## src/rtl/imem_loader_pkg.sv

```systemverilog
// imem_loader_pkg
//  Shared definitions for the run-time instruction memory loader: memory
//  geometry, loader state encoding, the NOP byte returned for out-of-range
//  fetches, and the bit positions of the instruction fields
//  {op[7:6], rs[5:4], rt[3:2], rd/imm[1:0]}.
package imem_loader_pkg;

    localparam int DEPTH  = 32;               // instruction bytes stored
    localparam int DATA_W = 8;                // instruction width
    localparam int ADDR_W = 8;                // PC / Read_Address width
    localparam int PTR_W  = $clog2(DEPTH);    // write pointer width
    localparam int CNT_W  = PTR_W + 1;        // word_count must reach DEPTH

    localparam logic [DATA_W-1:0] NOP = 8'h00;

    // Instruction field positions
    localparam int OP_HI  = 7;
    localparam int OP_LO  = 6;
    localparam int RS_HI  = 5;
    localparam int RS_LO  = 4;
    localparam int RT_HI  = 3;
    localparam int RT_LO  = 2;
    localparam int RD_HI  = 1;
    localparam int RD_LO  = 0;

    typedef enum logic [1:0] {
        ST_IDLE = 2'd0,
        ST_LOAD = 2'd1,
        ST_RUN  = 2'd2
    } state_e;

endpackage

```

## src/rtl/imem_loader_store.sv

```systemverilog
// imem_store
//  DEPTH x DATA_W register array holding the program.
//  Ports:
//   clk    in  clock
//   clr    in  synchronous clear of every byte to 00 (highest priority)
//   we     in  write enable
//   waddr  in  write address
//   wdata  in  write data
//   raddr  in  read address
//   rdata  out combinational read data; a write to raddr is visible from
//              the cycle after the write edge
module imem_store
    import imem_loader_pkg::*;
(
    input  logic              clk,
    input  logic              clr,
    input  logic              we,
    input  logic [PTR_W-1:0]  waddr,
    input  logic [DATA_W-1:0] wdata,
    input  logic [PTR_W-1:0]  raddr,
    output logic [DATA_W-1:0] rdata
);

    logic [DATA_W-1:0] mem_q [DEPTH];
    logic [DATA_W-1:0] mem_d [DEPTH];

    always_comb begin
        for (int i = 0; i < DEPTH; i++) begin
            mem_d[i] = mem_q[i];
        end
        if (clr) begin
            for (int i = 0; i < DEPTH; i++) begin
                mem_d[i] = '0;
            end
        end else if (we) begin
            mem_d[waddr] = wdata;
        end
    end

    always_ff @(posedge clk) begin
        for (int i = 0; i < DEPTH; i++) begin
            mem_q[i] <= mem_d[i];
        end
    end

    assign rdata = mem_q[raddr];

endmodule

```

## src/rtl/imem_loader.sv

```systemverilog
// imem_loader
//  Loads a program over a valid/ready byte stream into the instruction
//  memory and serves the CPU's combinational fetch port. The CPU is held in
//  reset while the memory is empty or being loaded.
//  Ports:
//   clk, reset     clock, synchronous active-high reset
//   load_start     pulse: start (or restart) a load at address 0
//   wr_valid/wr_data/wr_last/wr_ready   program byte stream
//   load_done      one-cycle pulse on entry into RUN
//   cpu_hold       1 while not in RUN
//   word_count     bytes accepted by the current/last load
//   Read_Address   fetch address, instruction = fetched byte (NOP if out of range)
module imem_loader
    import imem_loader_pkg::*;
(
    input  logic              clk,
    input  logic              reset,
    input  logic              load_start,
    input  logic              wr_valid,
    input  logic [DATA_W-1:0] wr_data,
    input  logic              wr_last,
    output logic              wr_ready,
    output logic              load_done,
    output logic              cpu_hold,
    output logic [CNT_W-1:0]  word_count,
    input  logic [ADDR_W-1:0] Read_Address,
    output logic [DATA_W-1:0] instruction
);

    state_e             state_q, state_d;
    logic [PTR_W-1:0]   ptr_q, ptr_d;
    logic [CNT_W-1:0]   cnt_q, cnt_d;
    logic               done_q, done_d;
    logic               we;
    logic               fetch_hit;
    logic [DATA_W-1:0]  rd_byte;

    always_comb begin
        state_d = state_q;
        ptr_d   = ptr_q;
        cnt_d   = cnt_q;
        done_d  = 1'b0;
        we      = 1'b0;
        case (state_q)
            ST_LOAD: begin
                if (load_start) begin
                    // Restart wins over a byte offered in the same cycle.
                    ptr_d = '0;
                    cnt_d = '0;
                end else if (wr_valid) begin
                    we    = 1'b1;
                    ptr_d = ptr_q + 1'b1;
                    cnt_d = cnt_q + 1'b1;
                    // Memory full is an implicit end of program.
                    if (wr_last || ptr_q == PTR_W'(DEPTH - 1)) begin
                        state_d = ST_RUN;
                        done_d  = 1'b1;
                    end
                end
            end
            default: begin
                if (load_start) begin
                    state_d = ST_LOAD;
                    ptr_d   = '0;
                    cnt_d   = '0;
                end
            end
        endcase
    end

    always_ff @(posedge clk) begin
        if (reset) begin
            state_q <= ST_IDLE;
            ptr_q   <= '0;
            cnt_q   <= '0;
            done_q  <= 1'b0;
        end else begin
            state_q <= state_d;
            ptr_q   <= ptr_d;
            cnt_q   <= cnt_d;
            done_q  <= done_d;
        end
    end

    imem_store u_store (
        .clk   (clk),
        .clr   (reset),
        .we    (we),
        .waddr (ptr_q),
        .wdata (wr_data),
        .raddr (Read_Address[PTR_W-1:0]),
        .rdata (rd_byte)
    );

    assign fetch_hit   = Read_Address < ADDR_W'(DEPTH);
    assign instruction = fetch_hit ? rd_byte : NOP;
    assign wr_ready    = (state_q == ST_LOAD);
    assign cpu_hold    = (state_q != ST_RUN);
    assign load_done   = done_q;
    assign word_count  = cnt_q;

endmodule

```

## config.mk

```make
export PLATFORM = ihp-sg13g2
export DESIGN_NAME = imem_loader
export DESIGN_NICKNAME = d
export VERILOG_FILES = /design/src/rtl/imem_loader_pkg.sv /design/src/rtl/imem_loader_store.sv /design/src/rtl/imem_loader.sv
export SDC_FILE = /design/constraint.sdc
export NUM_CORES = 1
export LEC_CHECK = 0
export ABC_AREA = 1
export CORE_MARGIN = 22
export CORE_UTILIZATION = 64
export CTS_BUF_LIST = sg13g2_buf_4
export CTS_CLUSTER_SIZE = 8
export DETAILED_ROUTE_END_ITERATION = 12
export DONT_BUFFER_PORTS = 1
export GPL_ROUTABILITY_DRIVEN = 0
export GPL_TIMING_DRIVEN = 0
export PLACE_DENSITY = 0.89
export SLEW_MARGIN = 40
export SYNTH_ARGS = -nofsm -noshare
export SYNTH_HDL_FRONTEND = slang
export SYNTH_SLANG_ARGS = --single-unit
```

## constraint.sdc

```tcl
create_clock -name clk -period 1.95 [get_ports clk]
set_clock_uncertainty 0.2 [all_clocks]
set_input_delay 0.39 -clock clk [delete_from_list [all_inputs] [get_ports clk]]
set_output_delay 0.39 -clock clk [all_outputs]
set_load 0.005 [all_outputs]
```

Word level (Yosys, flattened, before mapping)
Memory sizes are Yosys's and may differ from the RTL's.
Index checks and enable logic that the tools add are counted.
- bitwise logic cells: 3
- $lt $le $gt $ge: 3
- add/sub/neg operators: 2
- reduce and logical (&&, ||, !) cells: 8
- equal/unequal tests: 4
- muxes and demuxes: 23
- operators by type and width (kind ; count):
    $mux W256 ; 2
    $bwmux W256 ; 1
    $demux W8 S5 ; 1
    $mux W6 ; 4
    $mux W5 ; 4
    $mux W8 ; 2
    $mux W2 ; 5
    $lt A8 B6 Y1 const B ; 1
    $add A6 B1 Y6 const B ; 1
    $ge A6 B6 Y1 const B ; 1
    $lt A6 B1 Y1 const B ; 1
    $not A5 Y6 ; 1
    $reduce_bool A2 Y1 ; 3
    $add A5 B1 Y5 const B ; 1
    $eq A5 B5 Y1 const B ; 1
    $mux W1 ; 4
    $ne A2 B2 Y1 const B ; 2
    $reduce_and A4 Y1 ; 1
    $reduce_or A4 Y1 ; 1
    $eq A2 B1 Y1 const B ; 1
    $not A1 Y1 ; 2
    $reduce_and A2 Y1 ; 1
    $logic_and A1 B1 Y1 ; 1
    $logic_or A1 B1 Y1 ; 1
- word-level logic and storage cells: 48
- register bits after elaboration: 14
- memories: 1
- memory bits (writable): 256
- bits of input ports: 21
- memories (name ; depth ; bits a word ; read ports ; clocked after memory_dff ; wr ports ; RTL line ; text):
    u_store.mem_q ; 32 ; 8 ; 33 ; 0 ; 32 ; imem_loader_store.sv:24 ; logic [DATA_W-1:0] mem_q [DEPTH];

Depth between registers and ports, before layout
Gate-level depths: netlist of run 1.
- word-level depth: 8
- gate-level depth with buffers: 12
- gate-level depth less buffers: 9

Hierarchy
Synthesis of run 1 repeated with hierarchy kept, for this count alone.
- cells, all modules: 1858
- area total of the unflattened synthesis: 26448.5 um2
- modules (own cells, without submodules) (module ; seq. area each (um2) ; instances ; area each (um2) ; cells each):
    imem_store ; 12541.1 ; 1 ; 25100.4 ; 1764
    imem_loader ; 685.8 ; 1 ; 1348.1 ; 94

Worst setup path after synthesis of run 1
OpenSTA, ideal clock, no wires.
- kind: input -> output
- start point: input Read_Address[2]
- end point: output instruction[1]
- arrival: 1.200 ns
- buffers on the path: 4
- required time: 1.360 ns
- stages: 10
- slack: 0.160 ns
- cell sequence: buf_1 -> buf_2 -> buf_2 -> buf_1 -> nand2_1 -> nand3_1 -> nand3_1 -> nand3_1 -> nand3_1 -> nor2b_1
- word-level cells in the longest chain between the ends: 2
- elaborated cells between the ends (all ways): 3
- those cells by class: 1 x order compare; 1 x mux; 1 x memory
- ends and longest elaborated chain (item ; RTL line ; text):
    start: declaration ; imem_loader.sv:26 ; input logic [ADDR_W-1:0] Read_Address,
    $mem_v2 Z32 W8 / $lt A8 B6 Y1 (equally long branches) ; -- ;
    $mux W8 (*) ; imem_loader.sv:96 ; assign instruction = fetch_hit ? rd_byte : NOP;
    end: declaration ; imem_loader.sv:27 ; output logic [DATA_W-1:0] instruction
Every way passes the cells marked *; elsewhere a longest branch is shown, timed or not.

Worst setup path after layout of run 1
- start point: input Read_Address[2]
- end point: output instruction[7]
The elaborated chain is that of the path after synthesis.

==> results_dict.tcl, run 1 <==
set metrics [dict create \
    outcome "finished, violations left" \
    violations "setup timing" \
    ant_nets 0 \
    r2r-start "ptr_q[3]" \
    area_delta_synth_final_pct 21.8 \
    synth_top_area_share_pct 50.1 \
    crit_arrival_ns 1.67 \
    r2r_end "u_store.mem_q[31][6]" \
    avgSynthCellArea_um2 14.2 \
    drtIter0Drc 2036 \
    rows 53 \
    hold_viol 0 \
    grt-ovfl-total 0 \
    synth.area.top_cells "dfrbpq_1, a21oi_1, o21ai_1" \
    final_cell_area_um2 32100 \
    route.detailed.drc 0 \
    critPathTopFamily "simple AND/OR/NAND/NOR gates" \
    max_cap_violations 0 \
    ff2ff_setup_slack_ns 0.07 \
    die-area_um2 61000 \
    max_freq_mhz 442 \
    synth-xor-area-share_pct 0 \
    vdd_drop_max_mv 7.53 \
    final_nets 2366 \
    vias 16000 \
    min_to "u_store.mem_q[7][1]" \
    pre_cts_ws_ns -0.826 \
    min_from "u_store.mem_q[7][1]" \
    cts_tree "done" \
    synth_simple_gate_area_share_pct 17.7 \
    synthMuxAreaShare_pct 0 \
    syn_area_um2 26400 \
    grt_setup_unrepaired "true" \
    drv_fanout 0 \
    maxUsedRoutingLayer "Metal5" \
    timing.final.crit_share_pct 116 \
    wl_metal3_mm 31.8 \
    yosysWarnings 1 \
    io-pin-count 38 \
    criticalPathCategory "primary input to primary output" \
    insertion_delay_ns 0.41 \
    diodes 0 \
    crit_chain "buf_16 -> buf_16 -> buf_16 -> buf_1 -> buf_8 -> nand2_1 -> nand3_1 -> nand3_1 -> nand3_1 -> nand2_1 -> nand2_1 -> nor2b_2" \
    die_w_um 247 \
    drive_gt1_share_pct 11.6 \
    ys_seq_area_share_pct 50.1 \
    cp_max_fo 8 \
    finalCriticalPeriod_ns 2.26 \
    clock-sinks 270 \
    die_h_um 247 \
    crit_path_end_kind "primary output" \
    routedWlPerCell_um 33.9 \
    max_slew_margin_pct 73.7 \
    first_global_vias 14500 \
    h-tree-depth 3 \
    synthCells 1854 \
    cp_num_buf_inv 5 \
    grt_usage_pct 16.1 \
    grt_max_degree 9 \
    routed_wirelength_mm 80.5 \
    hold_class "register to register" \
    power_density_nw_per_um2 344 \
    wl_metal2_mm 32.2 \
    worstMarginPinSlew_ns 0.659 \
    synth_compound_area_share_pct 18.9 \
    portBuffers 0 \
    start_util_pct 65.0 \
    antenna_found_initial 0 \
    reg2reg_depth 9 \
    dp_hpwl_mm 55.7 \
    critical-path-slowest-cell "nand3_1" \
    fin_ws_ns -0.312 \
    cpPeakStageDelay_ns 0.17 \
    placed_cell_area_um2 29300 \
    clkTransAtPathRegs_ns 0.05 \
    cp-start-kind "primary input" \
    taps 0 \
    grt_first_pass_wirelength_mm 111 \
    ys_seq_elements 270 \
    cts_root_buf "buf_4" \
    hold_depth 2 \
    drtPass1Iterations 5 \
    setup_viol 8 \
    synth_comb_area_leader "compound AO/OA/AOI/OAI gates" \
    core_um2 40600 \
    yosys.area.top_type "dfrbpq_1" \
    wl_metal4_mm 14.9 \
    cts.path.max_buffers 3 \
    numCtsBuffers 55 \
    synthDistinctLibCells 21 \
    viasPerCell 6.74 \
    cp_data_required_time_ns 1.36 \
    leakage_nw 763 \
    drv_slew 0 \
]
kinds of logic after synthesis:
kind of cell           Yosys count
buffers and inverters          462
other                            1
AOI/OAI and AO/OA              549
and+or+nand+nor                572
DFF                            270
routing by layer:
metal / track usage [%] / vias to the layer above
Metal1: - / 6981
Metal2: 37.1 / 7110
Metal3: 23.8 / 1722
Metal4: 5.02 / 201
Metal5: 0.480 / -
how the worst max path moves through the flow:
stage               startpoint             end  slack (ns)  depth (start not counted)
2_1_floorplan  Read_Address[2]  instruction[1]        0.16                         10
3_3_place_gp   Read_Address[0]  instruction[1]       -0.45                          8
3_5_place_dp   Read_Address[0]  instruction[5]       -0.83                         11
4_1_cts        Read_Address[2]  instruction[5]       -0.13                         13
5_1_grt        Read_Address[2]  instruction[7]       -0.31                         14
6_report       Read_Address[2]  instruction[7]       -0.31                         12
cell usage after synthesis (all sizes together):
cell type  count
inv          278
nand2        278
a21oi        276
dfrbpq       270
o21ai        269
nand3        246
buf          184
nor2          22
nor2b         20
nor3           4
a221oi         2
nand2b         2
a21o           1
a22oi          1
tiehi          1
through the flow:
stage | setup TNS (ns) | hold WS (ns) | util [%] | std cells | power, mW
floorplan | 0 | 0.0659 | - | 2123 | 8.02
global placement | -3.10 | 0.0759 | 69.8 | 2123 | 8.22
detailed placement | -20.13 | 0.0789 | 72.3 | 2262 | 8.31
CTS | -0.830 | 0.0811 | 78.3 | 2361 | 10.8
global route | -2.25 | 0.0702 | 79.2 | 2375 | 11.3
finish | -1.93 | 0.0927 | 79.2 | 2375 | 11.1
area by class of cell:
class	instances	area, µm²
Multi-Input combinational cell	1121	9750
Sequential cell	270	13200
Buffer	182	2450
Timing Repair Buffer	167	2200
Clock buffer	57	827
Inverter	278	1540
Fill cell	1538	8440
Clock inverter	30	183
Tie cell	270	1960
cell usage in the layout (no fill, tap or decap), drive strengths merged, types with 20 or more instances in the layout:
cell type,synthesis,final
nor2,22,22
nand2,278,278
nor2b,20,20
o21ai,269,269
tiehi,1,270
dfrbpq,270,270
inv,278,308
a21oi,276,276
nand3,246,246
buf,184,400
what timing repair did:
action | in CTS | in global routing
hold buffers | 6 | 0
hold endpoints to repair | 10 | 0
endpoints found under the setup margin | 106 | 176
pin swaps | 37 | 27
gates resized for setup | 207 | 59
setup buffers | 8 | 14
report_power, final:
group	switching (mW)	internal, mW
Clock	1.44	1.13
Combinational	0.669	0.344
Sequential	0.00407	7.47
flip-flops by register name (all words and copies together) (netlist names):
signal / flops
load_done: 1
ptr_q: 5
state_q: 2
u_store.mem_q: 256
word_count: 6
worst register-to-register path, stage delays in order (launching register included):
cell      delay [ns]
dfrbpq_1        0.18
buf_1           0.13
nand2_1         0.18
nor3_2          0.17
nor2b_2         0.24
inv_1           0.20
buf_2           0.14
buf_1           0.14
o21ai_1         0.12
a21oi_1         0.05
Power figures use the tool's default switching activity.
==> run 2: changes to the inputs <==
--- a/config.mk
+++ b/config.mk
@@ -7,14 +7,14 @@
 export LEC_CHECK = 0
 export ABC_AREA = 1
 export CORE_MARGIN = 22
-export CORE_UTILIZATION = 64
+export CORE_UTILIZATION = 65
 export CTS_BUF_LIST = sg13g2_buf_4
 export CTS_CLUSTER_SIZE = 8
 export DETAILED_ROUTE_END_ITERATION = 12
 export DONT_BUFFER_PORTS = 1
 export GPL_ROUTABILITY_DRIVEN = 0
 export GPL_TIMING_DRIVEN = 0
-export PLACE_DENSITY = 0.89
+export PLACE_DENSITY = 0.9
 export SLEW_MARGIN = 40
 export SYNTH_ARGS = -nofsm -noshare
 export SYNTH_HDL_FRONTEND = slang
==> constraint.sdc (replaced) <==
create_clock -name clk -period 2.73 [get_ports clk]
set_clock_uncertainty 0.2 [all_clocks]
set_input_delay 0.546 -clock clk [delete_from_list [all_inputs] [get_ports clk]]
set_output_delay 0.546 -clock clk [all_outputs]
set_load 0.005 [all_outputs]
==> run 2 against run 1 <==
Against the previous run:
- the run still ends with setup timing unresolved
- combinational power down 43%
- setup slack better by 0.30 ns
- utilization down 3.3 points
- clock power down 30%
- final cell count down 1.4%
- sequential power down 29%
- design area down 4.9%
- wire length down 12%
- highest routed layer unchanged
==> results_dict.tcl, run 2 (synthesis results as in run 1) <==
set metrics [dict create \
    largest-register "u_store.mem_q" \
    die_h_um 245 \
    die_w_um 245 \
    cp_num_buf_inv 6 \
    cts_root_buf "buf_4" \
    dp_hpwl_mm 55.3 \
    cp-start-kind "primary input" \
    post-cts-setup-buffers 0 \
    vdd_drop_max_mv 4.73 \
    crit_arrival_ns 1.99 \
    diodes 0 \
    drv_fanout 0 \
    dp.cells 2262 \
    vias 15000 \
    insertion_delay_ns 0.40 \
    cts_tree "done" \
    final_cell_mix "inv_1, a21oi_1, nand2_1" \
    swShare_pct 18.4 \
    stdcell_count 2342 \
    io-pin-count 38 \
    drv_slew 0 \
    max_slew_margin_pct 75.8 \
    cpPeakStageDelay_ns 0.18 \
    cp_max_fo 8 \
    clkTransAtPathRegs_ns 0.05 \
    cp_common_cell "nand3_1" \
    grt-ovfl-total 0 \
    comb_power_share_pct 7.5 \
    critPathTopFamily "buffers and inverters" \
    wl_metal4_mm 11.0 \
    final_nets 2340 \
    cp_data_required_time_ns 1.98 \
    crit_path_end_kind "primary output" \
    h-tree-depth 3 \
    taps 0 \
    leakage_nw 777 \
    crit_chain "buf_2 -> inv_2 -> buf_2 -> buf_4 -> buf_4 -> buf_4 -> nand3_1 -> nand3_1 -> nand3_1 -> nand3_1 -> nor2b_2" \
    die-area_um2 60200 \
    hold_depth 2 \
    clock-sinks 270 \
    grt_max_degree 9 \
    criticalPathCategory "primary input to primary output" \
    grt_first_pass_wirelength_mm 103 \
    power_density_nw_per_um2 252 \
    internal_power_mw 6.29 \
    drtPass1Iterations 9 \
    wl_metal2_mm 29.8 \
    core_um2 40300 \
    violations "setup timing" \
    final_common_cell "inv_1" \
    rows 53 \
    outcome "finished, violations left" \
    routed_wirelength_mm 71.0 \
    crit_start "Read_Address[0]" \
    first_global_vias 13900 \
    max_cap_violations 0 \
    ant_nets 0 \
    largest_register_ffs 256 \
    numCtsBuffers 55 \
    finalPower_mw 7.71 \
    reg2reg_depth 14 \
    antenna_found_initial 0 \
    p_clk_share_pct 23.2 \
    portBuffers 0 \
    finalCriticalPeriod_ns 2.74 \
    grt_usage_pct 14.9 \
    crit_cells 11 \
    drtIter0Drc 1692 \
    critical-path-slowest-cell "nor2b_2" \
    start_util_pct 65.5 \
    setup_viol 1 \
    drive_gt1_share_pct 8.54 \
    routedWlPerCell_um 30.3 \
    hold_class "primary input to register" \
    cts_hold_buf 0 \
    route.detailed.drc 0 \
    pwr-share-seq_pct 69.3 \
    r2r-start "state_q[0]" \
    cts.path.max_buffers 3 \
    min_from "load_start" \
    switchingPower_mw 1.42 \
    max_freq_mhz 365 \
    hold_viol 0 \
    worstMarginPinSlew_ns 0.606 \
    fin_ws_ns -0.00878 \
    area_delta_synth_final_pct 15.9 \
    wl_metal3_mm 29.1 \
    viasPerCell 6.42 \
    timing.final.crit_share_pct 100 \
]
## run 2: cell count changes in the layout (fill, tap and decap cells not counted), moves of 3 or more
cell           before  now
buf_1             168  207
nand2_2            10    3
nor2b_1            10   13
inv_1             293  290
buf_2              50   46
buf_8              63   28
buf_16             16    0
dlygate4sd3_1       6    0
nand2_1           268  275
buf_4             103   99
inv_4               6    2
nor2b_2            10    7
## run 2: final cells by class
cell class	instances	area, µm²
multi-input combinational	1121	9700
clock buffer	57	827
tie	270	1960
inverter	278	1530
buffer	184	2010
sequential	270	13200
fill	1766	9720
clock inverter	23	136
timing repair buffer	139	1180
## run 2: worst paths after layout
| path | slack, ns | end |
|---|---|---|
| hold reg to reg | 0.10 | u_store.mem_q[21][5] |
| setup / recovery | -0.009 | instruction[5] |
| hold / removal | 0.07 | state_q[0] |
| setup reg to reg | 0.49 | u_store.mem_q[22][6] |
## run 2: per-stage QoR
stage | TNS (ns) | utilization [%] | setup WS (ns) | cell area, µm² | hold slack, ns
3_5_place_dp | -2.89 | 72.8 | -0.496 | 29300 | 0.0797
6_report | -0.00878 | 75.9 | -0.00878 | 30600 | 0.0668
3_3_place_gp | -0.0970 | 70.3 | -0.0580 | 28300 | 0.0760
2_1_floorplan | 0 | - | 0.628 | 28300 | 0.0659
5_1_grt | -0.0289 | 75.9 | -0.0219 | 30600 | 0.0308
4_1_cts | -0.0197 | 75.6 | -0.0148 | 30500 | 0.0597
## run 2: per-layer routing
layer / share of wire, % / up-vias / global-route usage (%)
Metal1: - / 6923 / -
Metal3: 41 / 1345 / 22.3
Metal2: 42 / 6662 / 35.7
Metal4: 15 / 107 / 3.05
Metal5: 1.5 / - / 0.504
## run 2: power groups by stage
stage / sequential (mW) / combinational (mW) / clock [mW]
after floorplan: 5.42 / 0.312 / 0
after global placement: 5.42 / 0.450 / 0
after detailed placement: 5.42 / 0.517 / 0
after CTS: 5.34 / 0.535 / 1.75
after global routing: 5.34 / 0.618 / 1.92
final: 5.34 / 0.578 / 1.79
## run 2: repair_timing
| action | in CTS | in global routing |
|---|---|---|
| endpoints found under the setup margin | 8 | 8 |
| resized for setup | 56 | 21 |
| pin swaps | 1 | 3 |
| hold endpoints to repair | 0 | 0 |
==> run 3: changes to the inputs <==
--- a/config.mk
+++ b/config.mk
@@ -5,7 +5,6 @@
 export SDC_FILE = /design/constraint.sdc
 export NUM_CORES = 1
 export LEC_CHECK = 0
-export ABC_AREA = 1
 export CORE_MARGIN = 22
 export CORE_UTILIZATION = 65
 export CTS_BUF_LIST = sg13g2_buf_4
==> run 3 against run 2 <==
Against the previous run:
- synthesized cell count fell by 20%
- critical endpoint unchanged
- the run now ends clean
- synthesized area increased by 3.9%
- highest routed layer unchanged
- total power shrank 1.1%
==> results_dict.tcl, run 3 <==
set metrics [dict create \
    power_density_nw_per_um2 245 \
    start_util_pct 65.5 \
    final_cell_mix "nand2_1, dfrbpq_1, tiehi" \
    setup_viol 0 \
    cts_hold_buf 0 \
    ys_seq_elements 270 \
    route.detailed.drc 0 \
    vdd_drop_max_mv 5.32 \
    hold_viol 0 \
    drv_fanout 0 \
    routedWlPerCell_um 35.2 \
    dp_hpwl_mm 53.2 \
    drive_gt1_share_pct 20.7 \
    setup_tns_ns 0 \
    insertion_delay_ns 0.39 \
    worstMarginPinSlew_ns 0.502 \
    clock-sinks 270 \
    cp-start-kind "primary input" \
    grt_first_pass_wirelength_mm 98.8 \
    numCtsBuffers 56 \
    max_freq_mhz 376 \
    fin_ws_ns 0.0706 \
    dp.cells 1850 \
    rows 54 \
    synth.area.top_cells "dfrbpq_1, nand2_1, mux4_1" \
    synth.most_common_cell "nand2_1" \
    area_delta_synth_final_pct 13.7 \
    vias 12600 \
    largest_register_ffs 256 \
    pre_cts_ws_ns -0.566 \
    cts_root_buf "buf_4" \
    crit_path_end_kind "primary output" \
    synth_top_area_share_pct 48.3 \
    h-tree-depth 3 \
    synth_commonest_cells "nand2_1, dfrbpq_1, a21oi_1, a21oi_2, nand2_2" \
    cts.path.max_buffers 3 \
    grt_usage_pct 14.4 \
    taps 0 \
    final_nets 1929 \
    outcome "complete, no violations" \
    crit_chain "buf_2 -> buf_4 -> buf_4 -> buf_2 -> buf_4 -> buf_2 -> buf_2 -> o21ai_1 -> a221oi_1" \
    die_h_um 249 \
    io-pin-count 38 \
    drtIter0Drc 1184 \
    syn_area_um2 27400 \
    finalPower_mw 7.62 \
    leakage_nw 852 \
    ant_nets 0 \
    drtPass1Iterations 5 \
    portBuffers 0 \
    stdcell_count 1936 \
    routed_wirelength_mm 68.2 \
    cp_max_fo 8 \
    timing.final.crit_share_pct 97.4 \
    ys_seq_area_share_pct 48.3 \
    die_w_um 249 \
    final_common_cell "nand2_1" \
    critical-path-slowest-cell "a221oi_1" \
    crit_arrival_ns 1.91 \
    cp_common_cell "buf_2" \
    clkTransAtPathRegs_ns 0.05 \
    grt_max_degree 9 \
    cts_tree "done" \
    synthCells 1487 \
    hold_class "register to register" \
    finalCriticalPeriod_ns 2.66 \
    whs_ns 0.0995 \
    avgSynthCellArea_um2 18.4 \
    synthDistinctLibCells 37 \
    max_slew_margin_pct 80.0 \
    cpPeakStageDelay_ns 0.27 \
    core_um2 41800 \
    cp_data_required_time_ns 1.98 \
    largest-register "u_store.mem_q" \
    diodes 0 \
    yosysWarnings 1 \
    grt-ovfl-total 0 \
    drv_slew 0 \
    first_global_vias 12200 \
    yosys.area.top_type "dfrbpq_1" \
    max_cap_violations 0 \
    grt_setup_unrepaired "false" \
    synth_ff_type "dfrbpq_1" \
    viasPerCell 6.49 \
    antenna_found_initial 0 \
    die-area_um2 62200 \
    criticalPathCategory "primary input to primary output" \
]
run 3: cell count changes after synthesis, moves of 21 or more:
cell     before  now
a21oi_1     276  139
and3_1        0   32
inv_1       276    6
nand2_2       2   73
nor2b_1      20   41
nand2_1     276  383
nand3_1     246   37
and2_1        0   24
a21oi_2       0  112
mux4_1        0   60
buf_4        29   53
buf_1       110   47
mux2_1        0   43
o21ai_1     269   13
run 3: final cells by class:
class / count / area, µm²
fill: 1746 / 10700
buffer: 177 / 2360
clock inverter: 29 / 171
multi-input combinational: 1032 / 11800
inverter: 7 / 39.9
timing repair buffer: 94 / 787
tie: 270 / 1960
clock buffer: 57 / 827
sequential: 270 / 13200
run 3: kinds of logic after synthesis:
kind of cell	count (synthesis)	share of synthesized area (%)
and+or+nand+nor	646	19.9
AOI/OAI and AO/OA	272	11.4
DFF	270	48.3
buffers and inverters	184	8.72
muxes	103	11.2
xor gates and xnor gates	11	0.583
other	1	0.0265
run 3: through the flow:
step	cell area, µm²	utilization, %
after floorplan	29400	-
after global placement	29400	70.2
after detailed placement	30000	71.8
after CTS	31100	74.3
after global routing	31200	74.5
final	31200	74.5
run 3: layer usage:
metal	GRT usage, %	wire, µm
Metal5	0	156
Metal2	36.1	31900
Metal3	20.2	27100
Metal4	3.56	9050
run 3: final timing paths:
kind,from,to,slack (ns),depth (start not counted)
worst min-delay path,u_store.mem_q[21][1],u_store.mem_q[21][1],0.1,2
worst max-delay path,Read_Address[1],instruction[5],0.07,9
worst min register to register,u_store.mem_q[21][1],u_store.mem_q[21][1],0.1,2
worst max register to register,ptr_q[2],u_store.mem_q[5][5],0.81,11
run 3: critical path: cells and delay by family:
| kind | cells | cell delay [ns] |
|---|---|---|
| buf+inv | 7 | 0.95 |
| compound gates | 2 | 0.40 |
run 3: power breakdown:
part	total, mW	internal (mW)	switching [mW]
logic	0.481	0.184	0.297
clock network	1.80	0.804	0.999
registers	5.34	5.33	0.00295
run 3: what timing repair did:
action,4_1_cts,5_1_grt
resized for setup,19,12
setup buffers,0,0
pin swaps,2,4
setup endpoints to repair,8,8
